### src/rtl/rj_rx_deser.sv
// rj lane receiver: lane-clock recovery, sync hunt, MSB-first word deserializer.
// Define RJ_RX_PARITY_EN to expect one even-parity bit after every data word.
module rj_rx_deser #(
    parameter int                DATA_W   = 8,
    parameter int                SYNC_W   = 8,
    parameter logic [SYNC_W-1:0] SYNC_PAT = 8'hA5,
    parameter int                TIMEOUT  = 64
) (
    input  logic              clk,
    input  logic              rst,
    input  logic [1:0]        rj_lane,
    output logic [DATA_W-1:0] rx_data,
    output logic              rx_valid,
    input  logic              rx_ready,
    output logic              rx_lock,
    output logic              rx_overrun,
    output logic              rx_par_err
);

`ifdef RJ_RX_PARITY_EN
    localparam int PAR_W = 1;
`else
    localparam int PAR_W = 0;
`endif
    localparam int FRAME_W = DATA_W + PAR_W;
    localparam int CNT_W   = $clog2(FRAME_W + 1);
    localparam int TO_W    = $clog2(TIMEOUT + 1);

    localparam logic [CNT_W-1:0] CNT_LAST = CNT_W'(FRAME_W - 1);
    localparam logic [TO_W-1:0]  TO_MAX   = TO_W'(TIMEOUT);
    localparam logic [TO_W-1:0]  TO_LAST  = TO_W'(TIMEOUT - 1);

    typedef enum logic {
        HUNT,
        DATA
    } state_t;

    state_t              state;
    logic [1:0]          sync1;
    logic [1:0]          sync2;
    logic                clk_q;
    logic                samp;
    logic                bit_in;
    logic [SYNC_W-1:0]   hist;
    logic [SYNC_W-1:0]   hist_nxt;
    logic [FRAME_W-1:0]  shreg;
    logic [CNT_W-1:0]    bit_cnt;
    logic [TO_W-1:0]     to_cnt;
    logic                word_done;
    logic                frame_ok;
    logic [DATA_W-1:0]   word_data;

    assign samp      = sync2[1] & ~clk_q;
    assign bit_in    = sync2[0];
    assign hist_nxt  = {hist[SYNC_W-2:0], bit_in};
    assign word_data = shreg[FRAME_W-1 -: DATA_W];

`ifdef RJ_RX_PARITY_EN
    assign frame_ok = ~^shreg;
`else
    assign frame_ok = 1'b1;
`endif

    // two-flop synchronizer on both lane bits plus lane-clock edge history
    always_ff @(posedge clk) begin
        if (rst) begin
            sync1 <= 2'b00;
            sync2 <= 2'b00;
            clk_q <= 1'b0;
        end else begin
            sync1 <= rj_lane;
            sync2 <= sync1;
            clk_q <= sync2[1];
        end
    end

    // hunt/data state machine, bit counting and lane-clock watchdog
    always_ff @(posedge clk) begin
        if (rst) begin
            state     <= HUNT;
            hist      <= '0;
            shreg     <= '0;
            bit_cnt   <= '0;
            to_cnt    <= '0;
            word_done <= 1'b0;
            rx_lock   <= 1'b0;
        end else begin
            word_done <= 1'b0;
            if (samp) begin
                to_cnt <= '0;
            end else if (to_cnt != TO_MAX) begin
                to_cnt <= to_cnt + 1'b1;
            end
            unique case (state)
                HUNT: begin
                    if (samp) begin
                        hist <= hist_nxt;
                        if (hist_nxt == SYNC_PAT) begin
                            state   <= DATA;
                            rx_lock <= 1'b1;
                            bit_cnt <= '0;
                        end
                    end
                end
                DATA: begin
                    if (samp) begin
                        shreg <= {shreg[FRAME_W-2:0], bit_in};
                        if (bit_cnt == CNT_LAST) begin
                            bit_cnt   <= '0;
                            word_done <= 1'b1;
                        end else begin
                            bit_cnt <= bit_cnt + 1'b1;
                        end
                    end else if (to_cnt == TO_LAST) begin
                        state   <= HUNT;
                        rx_lock <= 1'b0;
                        hist    <= '0;
                        bit_cnt <= '0;
                    end
                end
                default: begin
                    state <= HUNT;
                end
            endcase
        end
    end

    // one-entry output register with overrun detection
    always_ff @(posedge clk) begin
        if (rst) begin
            rx_data    <= '0;
            rx_valid   <= 1'b0;
            rx_overrun <= 1'b0;
        end else begin
            rx_overrun <= 1'b0;
            if (rx_valid && rx_ready) begin
                rx_valid <= 1'b0;
            end
            if (word_done && frame_ok) begin
                if (!rx_valid || rx_ready) begin
                    rx_data  <= word_data;
                    rx_valid <= 1'b1;
                end else begin
                    rx_overrun <= 1'b1;
                end
            end
        end
    end

`ifdef RJ_RX_PARITY_EN
    // flag frames whose even parity fails; such words are dropped
    always_ff @(posedge clk) begin
        if (rst) begin
            rx_par_err <= 1'b0;
        end else begin
            rx_par_err <= word_done & ~frame_ok;
        end
    end
`else
    assign rx_par_err = 1'b0;
`endif

endmodule

### config.mk
export PLATFORM = asap7
export DESIGN_NAME = rj_rx_deser
export DESIGN_NICKNAME = d
export VERILOG_FILES = /design/src/rtl/rj_rx_deser.sv
export SDC_FILE = /design/constraint.sdc
export NUM_CORES = 1
export LEC_CHECK = 0
export BUFFER_PORTS_ARGS = -buffer_cell BUFx2_ASAP7_75t_R
export CAP_MARGIN = 40
export CORE_UTILIZATION = 55
export CORNER = TC
export DETAILED_ROUTE_END_ITERATION = 16
export PLACE_DENSITY = 0.83
export RECOVER_POWER = 25
export SYNTH_ARGS = -nofsm -noshare
export SYNTH_HDL_FRONTEND = slang
export SYNTH_SLANG_ARGS = --single-unit
### constraint.sdc
# times in ps, capacitances in fF
create_clock -name clk -period 665 [get_ports clk]
set_input_delay 66.5 -clock clk [delete_from_list [all_inputs] [get_ports clk]]
set_output_delay 66.5 -clock clk [all_outputs]
set_load 0.5 [all_outputs]
==> metrics.md, run 1 <==
| Metric | Value |
|---|---|
| Drt initial violations | `39` |
| Root Buffer | `BUFx2` |
| First-pass GRT wire length | `650 um` |
| Share of cells above drive strength 1 | `0.292` |
| Clock period minus worst slack | `roughly 260 ps` |
| Leakage power figure | `26.4 nW` |
| Max VDD drop | `0.00147 V` |
| Antenna diodes | `0` |
| Post-DRT Antenna Nets | `0` |
| Worst slew pin tran | `about 130 ps` |
| Routed wire length per instance | `approximately 1.5 um` |
| Clock-pin slew on the worst setup and hold paths | `about 40 ps` |
| CTS tree | `done` |
| Total power | `0.000140 W` |
| Endpoints failing setup | `0` |
| Num ports | `17` |
| Post-CTS sizing | `0` |
| GR Overflow Total | `0` |
| Max Cap Viol | `0` |
| Status | `complete, no violations` |
| Longest Clk Path Bufs | `2` |
| Worst Path Arrival | `316 ps` |
| Max Freq | `3830 MHz` |
| Vias in the first global route | `1,541` |
| Post-synthesis instance area | `26.4 um2` |
| Cell Pwr Density | `4760 nW/um2` |
| Largest net degree at the start of global routing | `25` |
| Synth top area share | `0.485` |
| Max-slew violations | `0` |
| Area growth, synth to finish | `11.0%` |
| Placeable Area | `46.3 um2` |
| Area leader, netlist | `DFFHQNx1` |
| Placed cell area | `28.3 um2` |
| Clock latency on the worst-skew pair | `57 ps` |
| Post-synth ARST share | `0` |
| Flops & latches, synth | `44` |
| GPL Wtd Cong | `0.491` |
| Unrepaired setup endpoints after global routing | `no` |
| Crit path kind | `register to register` |
| Place WS | `362 ps` |
| DR vias | `between 1,500 and 2,000` |
| Sw Share | `0.213` |
| Worst Skew | `6.70 ps` |
| Top-count cell post-synth | `DFFHQNx1` |
| Fin area | `29.3 um2` |
| Hold Vio Cnt, Final | `0` |
| WP data required | `~720 ps` |
| Final worst slack | `about 400 ps` |
| Sequential power share | `0.569` |
| Worst-path fanout max | `7` |
| Clock Power Share | `0.397` |
| Critical Path Start Type | `register` |
| Post-synth top flop | `DFFHQNx1` |
| Die span in x | `8.93 um` |
| Die Outline Area | `79.8 um2` |
| Port Buffers | `15` |
| DRT Pass-1 Iters | `3` |
| Starting Density | `0.571` |
| Min-Delay Path Class | `input pin to register` |
| # DRC | `0` |
| Post-CTS Hold Buffers | `0` |
| Relative slew slack | `0.598` |
| Int Power | `0.000110 W` |
| Clk sinks | `44` |
| Total Neg Setup Slack | `0 ps` |
| Overall routing resource usage | `0.0630` |
| FP Rows | `25` |
| Final period util | `0.392` |
| WL final | `386 um` |
| YS warnings | `1` |
| Fillers | `between 200 and 250` |
| Cts bufs inserted | `5` |
| Post-detail-place hpwl | `281 um` |
| Syn Area/Cell | `0.141 um2` |
| Unique masters post-synth | `30` |
| Cells after Synth | `188` |
| CP Capture Type | `register` |
| Top cells by count, synth | `DFFHQNx1 (44), INVx1 (28), OA211x2 (17)` |
| Syn Nets | `193` |
| H-tree levels | `2` |
| Die height | `8.93 um` |
| Sequential share of the synthesized area | `0.485` |
| Sw power | `0.0000298 W` |
| Net count, final | `206` |
| Area contributors post-synth | `DFFHQNx1 (49%), OA211x2 (7.5%), NAND2x1 (5.0%), OR3x1 (5.0%), INVx1 (4.6%)` |
| Combinational power share | `0.034` |
| Postcts setup bufs | `0` |
| Average via count per standard cell | `6.46` |
-- path summary, 6_finish.rpt --
path | depth (start not counted) | slack (ps) | from | endpoint
worst max-delay path | 4 | 404 | to_cnt[0]$_SDFFE_PP0P_ | hist[5]$_SDFFE_PP0P_
worst min-delay path | 2 | 22 | rj_lane[0] | sync1[0]$_SDFF_PP0_
worst max register to register | 4 | 404 | to_cnt[0]$_SDFFE_PP0P_ | hist[5]$_SDFFE_PP0P_
worst min register to register | 1 | 48 | sync1[1]$_SDFF_PP0_ | sync2[1]$_SDFF_PP0_
-- area by class of cell --
cell class	instances	area (um2)	share of cell area
Clock buffer	7	1.01	0.0343
Clock inverter	1	0.0729	0.00249
Inverter	28	1.22	0.0417
Multi-Input combinational cell	106	11.6	0.396
Sequential cell	44	12.8	0.437
Tap cell	50	1.46	0.0497
Tie cell	1	0.0437	0.00149
Timing Repair Buffer	15	1.09	0.0373
-- cell families after synthesis --
| kind of cell | synth area share |
|---|---|
| flip-flops | 0.485 |
| AND/OR/NAND/NOR | 0.228 |
| buffers and inverters | 0.0739 |
| other | 0.00165 |
| XOR/XNOR | 0.0121 |
| AO/OA/AOI/OAI | 0.199 |
-- sequential cells by signal, indices dropped and copies added, names as in the netlist --
| name | cells |
|---|---|
| rx_lock | 1 |
| sync1 | 2 |
| rx_valid | 1 |
| bit_cnt | 4 |
| word_done | 1 |
| clk_q | 1 |
| state | 1 |
| hist | 7 |
| rx_overrun | 1 |
| rx_data | 8 |
| to_cnt | 7 |
| shreg | 8 |
| sync2 | 2 |
-- worst max-delay path, stage by stage (launching register included) --
cell	delay, ps
DFFHQNx1	77
OR5x2	68
NOR3x2	27
AND3x1	62
OAI22x1	24
-- power groups by stage --
stage           Clock, W  Sequential (W)  Combinational (W)
2_1_floorplan          0       0.0000830         0.00000432
3_3_place_gp           0       0.0000831         0.00000464
4_1_cts        0.0000560       0.0000795         0.00000477
6_report       0.0000554       0.0000795         0.00000476
3_5_place_dp           0       0.0000831         0.00000474
5_1_grt        0.0000578       0.0000795         0.00000501
-- cell usage in the layout, fill, tap and decap left out, types with 2 or more instances in the layout --
master    count
INVx1        28
AO21x1        3
AND3x1        7
NAND2x1      15
OAI22x1       7
OA21x2        6
XNOR2x2       2
AOI221x1      2
DFFHQNx1     44
NOR2x1        9
BUFx2        20
OR3x1        15
OR5x1         2
AND4x1        3
AND2x2        5
OA211x2      17
AOI211x1      2
-- routing by layer --
layer,up-vias,wire length (um),global-route usage
M6,0,0,0
M2,871,147,0.127
M5,0,9,0.0192
M1,671,-,-
M7,-,0,0
M3,76,197,0.133
M4,11,32,0.0268
-- per-stage QoR --
| stage | std cells | hold WS, ps | utilization |
|---|---|---|---|
| 2_1_floorplan | 188 | 48.8 | - |
| 3_3_place_gp | 244 | 49.8 | 0.610 |
| 3_5_place_dp | 244 | 50.2 | 0.610 |
| 4_1_cts | 252 | 21.0 | 0.634 |
| 5_1_grt | 252 | 18.4 | 0.634 |
| 6_report | 252 | 21.7 | 0.634 |
No activity file was read; power rests on OpenSTA's default activity.
==> run 2, diff against run 1 <==
- clock period: 665 -> 260 ps (I/O delays scaled with it)
==> run 2 against run 1 <==
Compared with the run above: global-route usage grew 0.36 points; setup slack got worse by 390 ps; register-to-register slack worse by 390 ps; first-iteration DRC count up 21%; clock skew shrank 1.9 ps; fmax increased by 7.1%; sequential share of layout area shrank 1.5 points; highest routed layer unchanged.
==> metrics.md, run 2 (synthesis gave the netlist of run 1 again) <==
| Metric | Value |
|---|---|
| Status | `complete, no violations` |
| CP Buf/Inv Count | `0 (unchanged)` |
| Max-slew violations | `0 (unchanged)` |
| Hold Slack | `16.2 ps (-5.52 ps)` |
| Port Buffers | `15 (unchanged)` |
| Hold Vio Cnt, Final | `0 (unchanged)` |
| Root Buffer | `BUFx2` |
| Clock period minus worst slack | `244 ps (-17.3 ps)` |
| FP Rows | `25 (unchanged)` |
| Die span in x | `8.93 um (unchanged)` |
| DRT Pass-1 Iters | `3 (unchanged)` |
| First-pass GRT wire length | `671 um (+3.2%)` |
| Critical R2R Launch | `to_cnt[4]$_SDFFE_PP0P_` |
| GPL Wtd Cong | `0.504 (+2.7%)` |
| Total power | `0.000341 W (+140%)` |
| Max Cap Viol | `0 (unchanged)` |
| Reg area | `12.8 um2 (unchanged)` |
| Unrepaired setup endpoints after global routing | `no` |
| Endpoints failing setup | `0 (unchanged)` |
| Final worst slack | `16.4 ps (-388 ps)` |
| Largest regs | `rx_data x8, shreg x8` |
| Most common cell after layout, fill and taps aside | `DFFHQNx1` |
| Antenna diodes | `0 (unchanged)` |
| WP data required | `311 ps (-408 ps)` |
| Placeable Area | `46.3 um2 (unchanged)` |
| Clock latency on the worst-skew pair | `55 ps (-2 ps)` |
| Die Outline Area | `79.8 um2 (unchanged)` |
| Net count, final | `222 (+7.8%)` |
| Fillers | `229 (-4.2%)` |
| Worst-path fanout max | `7 (unchanged)` |
| Max Freq | `4110 MHz (+7.1%)` |
| Die height | `8.93 um (unchanged)` |
| Cell Pwr Density | `11,200 nW/um2 (+140%)` |
| H-tree levels | `2 (unchanged)` |
| Overall routing resource usage | `0.0665 (+0.00357)` |
| Hold Path Stages | `4 (+2)` |
| Cells after DPL | `253 (+3.7%)` |
| Post-DRT Antenna Nets | `0 (unchanged)` |
| Hold Startpoint | `rj_lane[0]` |
| Place WS | `21.6 ps (-340 ps)` |
| Reg2Reg Depth | `4 (unchanged)` |
| Total Neg Setup Slack | `0 ps (unchanged)` |
| Reg2reg end | `hist[5]$_SDFFE_PP0P_` |
| Min-Delay Path Class | `input pin to register` |
| Final period util | `0.937 (+0.545)` |
| Clock-pin slew on the worst setup and hold paths | `38 ps (-2 ps)` |
| CP peak stage delay | `71 ps (-5 ps)` |
| WL final | `388 um (+0.52%)` |
| Num ports | `17 (unchanged)` |
| Worst Skew | `4.75 ps (-1.95 ps)` |
| Max VDD drop | `0.00326 V (+120%)` |
| Footprint of the multi-input gates | `11.6 um2 (unchanged)` |
| Post-detail-place hpwl | `283 um (+0.53%)` |
| CTS tree | `done` |
| Most frequent cells in the layout | `DFFHQNx1 (44), BUFx2 (31), INVx1 (28), OA211x2 (17)` |
| CP Capture Type | `register` |
| Worst Path Arrival | `295 ps (-21 ps)` |
| Fin cells | `268 (+6.3%)` |
| Cts bufs inserted | `5 (unchanged)` |
| Vias in the first global route | `1,619 (+5.1%)` |
| DR vias | `1,678 (+3.0%)` |
| Critical Path Start Type | `register` |
| Hold Path Sink | `sync1[0]$_SDFF_PP0_` |
| Worst slew pin tran | `92.0 ps (-36.8 ps)` |
| Longest Clk Path Bufs | `2 (unchanged)` |
| Area growth, synth to finish | `14.9%` |
| Drt initial violations | `47 (+21%)` |
| R2R Setup Slk | `16 ps (-388 ps)` |
| GR Overflow Total | `0 (unchanged)` |
| Clk sinks | `44 (unchanged)` |
| # DRC | `0 (unchanged)` |
| Crit-path cells | `OR5x2 > NOR3x2 > AND3x1 > OAI22x1` |
| Routed wire length per instance | `1.45 um (-5.5%)` |
| Starting Density | `0.571 (unchanged)` |
| Relative slew slack | `0.713 (+0.115)` |
| CP max stage cell | `OR5x2` |
| Leakage power figure | `27.9 nW (+5.5%)` |
| Share of cells above drive strength 1 | `0.344 (+0.0520)` |
| Average via count per standard cell | `6.26 (-3.1%)` |
| Crit path kind | `register to register` |
| Largest delay contributor family on the critical path | `simple AND/OR/NAND/NOR gates` |
| Largest net degree at the start of global routing | `24 (-4.0%)` |
-- run 2: cell types whose count changed in the layout (fill, tap and decap cells not counted), sizes merged --
cell / before / now
INV: 29 / 28
BUF: 22 / 39
-- run 2: timing repair --
action	CTS	global route
endpoints found under the hold margin	4	1
hold buffers	6	1
resized for setup	0	0
setup buffers	0	0
-- run 2: worst max-delay path by stage --
stage                                      start                   end  slack (ps)  cells after the start
after floorplan           to_cnt[0]$_SDFFE_PP0P_  hist[5]$_SDFFE_PP0P_          33                      5
after global placement    to_cnt[3]$_SDFFE_PP0P_  hist[5]$_SDFFE_PP0P_          26                      4
after detailed placement  to_cnt[3]$_SDFFE_PP0P_  hist[5]$_SDFFE_PP0P_          22                      4
after CTS                 to_cnt[4]$_SDFFE_PP0P_  hist[5]$_SDFFE_PP0P_          15                      4
after global routing      to_cnt[4]$_SDFFE_PP0P_  hist[5]$_SDFFE_PP0P_          10                      4
final                     to_cnt[4]$_SDFFE_PP0P_  hist[5]$_SDFFE_PP0P_          16                      4
-- run 2: per-stage QoR --
| step | utilization | cell area (um2) |
|---|---|---|
| floorplan | - | 26.4 |
| global placement | 0.627 | 29.0 |
| detailed placement | 0.627 | 29.0 |
| CTS | 0.656 | 30.4 |
| global route | 0.656 | 30.4 |
| finish | 0.656 | 30.4 |
-- run 2: final cells by class --
| type | count | share of cell area |
|---|---|---|
| clock buffer | 8 | 0.0293 |
| timing repair buffer | 31 | 0.0768 |
| inverter | 28 | 0.0403 |
| tap | 50 | 0.0480 |
| multi-input combinational | 106 | 0.382 |
| tie | 1 | 0.00144 |
| sequential | 44 | 0.422 |
-- run 2: report_power, final --
group	internal, W	total [W]	switching, W
combinational	0.00000800	0.0000174	0.00000938
clock	0.0000586	0.000122	0.0000629
sequential	0.000201	0.000202	0.00000133
total	0.000267	0.000341	0.0000736
-- run 2: worst register-to-register path, delay by kind of cell (launching register included) --
kind | cells | stage delay, ps
compound gates | 1 | 24
flops | 1 | 66
simple gates | 3 | 149
-- run 2: metal layers --
metal | GRT usage | routed length [um] | up-vias
M7 | 0 | 0 | -
M1 | - | - | 703
M3 | 0.138 | 201 | 68
M5 | 0.0275 | 10 | 0
M6 | 0 | 0 | 0
M2 | 0.128 | 141 | 896
M4 | 0.0304 | 34 | 11
==> run 3, diff against run 2 <==
--- a/config.mk
+++ b/config.mk
@@ -11,2 +11,3 @@
 export CORNER = TC
+export CTS_CLUSTER_SIZE = 12
 export DETAILED_ROUTE_END_ITERATION = 16
==> constraint.sdc (replaced) <==
# times in ps, capacitances in fF
create_clock -name clk -period 260 [get_ports clk]
set_input_delay 39 -clock clk [delete_from_list [all_inputs] [get_ports clk]]
set_output_delay 39 -clock clk [all_outputs]
set_load 0.5 [all_outputs]
==> run 3 against run 2 <==
Compared with the run above: routed wire length unchanged; critical path depth unchanged; non-clock buffer count down 4; first-iteration DRC count down 11%; hold slack worse by 4.0 ps; final area down 0.96%; fmax down 0.28%; die area unchanged.
==> metrics.md, run 3 (synthesis gave the netlist of run 1 again) <==
| Metric | Value |
|---|---|
| Int Power | `0.000267 W (-0.29%)` |
| Total Neg Setup Slack | `0 ps (unchanged)` |
| Grt peak-use layer | `M3` |
| Max Cap Viol | `0 (unchanged)` |
| Max VDD drop | `0.00365 V (+12%)` |
| FP Rows | `25 (unchanged)` |
| Clock period minus worst slack | `244 ps (+0.674 ps)` |
| Largest net degree at the start of global routing | `24 (unchanged)` |
| Status | `complete, no violations` |
| GR Overflow Total | `0 (unchanged)` |
| CP Capture Type | `register` |
| Die height | `8.93 um (unchanged)` |
| Worst slew pin tran | `92.0 ps (+0.0000305 ps)` |
| Overall routing resource usage | `0.0665 (unchanged)` |
| Crit-path cells | `OR5x2 > NOR3x2 > AND3x1 > OAI22x1` |
| Worst-path fanout max | `7 (unchanged)` |
| R2R Setup Slk | `16 ps (about the same)` |
| Reg area | `12.8 um2 (unchanged)` |
| DR vias | `1,663 (-0.89%)` |
| Final core occ | `0.650 (-0.00630)` |
| Hold Slack | `12.2 ps (-3.98 ps)` |
| Sw power | `0.0000735 W (-0.17%)` |
| CP Buf/Inv Count | `0 (unchanged)` |
| Post-DRT Antenna Nets | `0 (unchanged)` |
| First-pass GRT wire length | `671 um (unchanged)` |
| Postcts setup bufs | `0 (unchanged)` |
| Worst Path Arrival | `295 ps (about the same)` |
| Clock Power Share | `0.358 (about the same)` |
| Most common cell after layout, fill and taps aside | `DFFHQNx1` |
| Clk sinks | `44 (unchanged)` |
| Vias in the first global route | `1,612 (-0.43%)` |
| Leakage power figure | `27.6 nW (-0.98%)` |
| Sw Share | `0.216 (about the same)` |
| Largest delay contributor family on the critical path | `simple AND/OR/NAND/NOR gates` |
| Cell Pwr Density | `11,300 nW/um2 (+0.70%)` |
| CTS tree | `done` |
| Grt M3 use | `0.138 (unchanged)` |
| WP data required | `311 ps (about the same)` |
| Cts bufs inserted | `5 (unchanged)` |
| Die Outline Area | `79.8 um2 (unchanged)` |
| Port Buffers | `15 (unchanged)` |
| Clock latency on the worst-skew pair | `55 ps (about the same)` |
| Max-slew violations | `0 (unchanged)` |
| Num ports | `17 (unchanged)` |
| Crit path kind | `register to register` |
| Post-detail-place hpwl | `283 um (unchanged)` |
| Share of cells above drive strength 1 | `0.332 (-0.0123)` |
| CP peak stage delay | `71 ps (about the same)` |
| Relative slew slack | `0.713 (unchanged)` |
| DRT Pass-1 Iters | `3 (unchanged)` |
| Max Freq | `4090 MHz (-0.28%)` |
| # DRC | `0 (unchanged)` |
| Area growth, synth to finish | `13.8%` |
| H-tree levels | `2 (unchanged)` |
| Antenna diodes | `0 (unchanged)` |
| Starting Density | `0.571 (unchanged)` |
| GR Util M2 | `0.129 (+0.000947)` |
| Endpoints failing setup | `0 (unchanged)` |
| Combinational power share | `0.048 (-0.003)` |
| Placeable Area | `46.3 um2 (unchanged)` |
| Sequential power share | `0.594 (+0.002)` |
| Worst Skew | `4.98 ps (+0.236 ps)` |
| Longest Clk Path Bufs | `2 (unchanged)` |
| Footprint of the multi-input gates | `11.6 um2 (unchanged)` |
| Clock-pin slew on the worst setup and hold paths | `38 ps (about the same)` |
| Most frequent cells in the layout | `DFFHQNx1 (44), INVx1 (28), BUFx2 (27), OA211x2 (17)` |
| Average via count per standard cell | `6.30 (+0.61%)` |
| Routed wire length per instance | `1.47 um (+1.5%)` |
| Critical Path Start Type | `register` |
| Die span in x | `8.93 um (unchanged)` |
| Root Buffer | `BUFx2` |
| Net count, final | `218 (-1.8%)` |
| CP max stage cell | `OR5x2` |
| Hold Vio Cnt, Final | `0 (unchanged)` |
| Unrepaired setup endpoints after global routing | `no` |
| Min-Delay Path Class | `input pin to register` |
| Largest regs | `rx_data x8, shreg x8` |
| GPL Wtd Cong | `0.504 (unchanged)` |
| Drt initial violations | `42 (-11%)` |
| Fillers | `224 (-2.2%)` |
| M4 usage | `0.0294 (-0.00105)` |
| Final period util | `0.939 (+0.00259)` |
| WL final | `388 um (unchanged)` |
==> run 3: changes by cell type in the layout (fill, tap and decap cells not counted) <==
cell   previous run  this run
BUFx2            31        27
==> run 3: power groups by stage <==
| stage | Combinational (W) | Sequential, W | Clock, W |
|---|---|---|---|
| 3_3_place_gp | 0.0000155 | 0.000211 | 0 |
| 5_1_grt | 0.0000173 | 0.000202 | 0.000129 |
| 4_1_cts | 0.0000166 | 0.000202 | 0.000123 |
| 2_1_floorplan | 0.0000110 | 0.000212 | 0 |
| 3_5_place_dp | 0.0000158 | 0.000211 | 0 |
| 6_report | 0.0000164 | 0.000202 | 0.000122 |
==> run 3: per-stage QoR <==
step	power (W)	worst slack [ps]	cells	area [um2]
finish	0.000340	15.7	264	30.1
global route	0.000348	9.93	264	30.1
CTS	0.000342	15.1	264	30.2
detailed placement	0.000227	21.6	253	29.0
global placement	0.000227	26.2	253	29.0
floorplan	0.000223	33.0	188	26.4
==> run 3: worst reg2reg max path: cells and delay by family (launching register included) <==
kind,cells,stage delay [ps]
AO/OA/AOI/OAI,1,25
AND/OR/NAND/NOR,3,150
flip-flops,1,66
==> run 3: cell type report <==
| class | instances | share of cell area |
|---|---|---|
| flip-flops and latches | 44 | 0.426 |
| multi-input cells | 106 | 0.386 |
| repair buffers | 27 | 0.0678 |
| well taps | 50 | 0.0484 |
| inverters | 28 | 0.0407 |
| clock buffers | 8 | 0.0296 |
| tie cells | 1 | 0.00145 |
==> run 3: what timing repair did <==
item | CTS | global route
hold buffers | 3 | 0
endpoints found under the hold margin | 3 | 0
gates resized for setup | 0 | 0
==> run 3: metal layers <==
| metal | vias up | wire length (um) |
|---|---|---|
| M2 | 891 | 142 |
| M3 | 66 | 199 |
| M5 | 0 | 12 |
| M1 | 695 | - |
| M4 | 11 | 34 |
| M7 | - | 0 |
| M6 | 0 | 0 |
==> run 3: path summary, 6_finish.rpt <==
check	from	end	cells past startpoint
worst max-delay path	to_cnt[4]$_SDFFE_PP0P_	hist[5]$_SDFFE_PP0P_	4
worst min-delay path	rj_lane[0]	sync1[0]$_SDFF_PP0_	3
worst max register to register	to_cnt[4]$_SDFFE_PP0P_	hist[5]$_SDFFE_PP0P_	4
worst min register to register	sync1[1]$_SDFF_PP0_	sync2[1]$_SDFF_PP0_	1
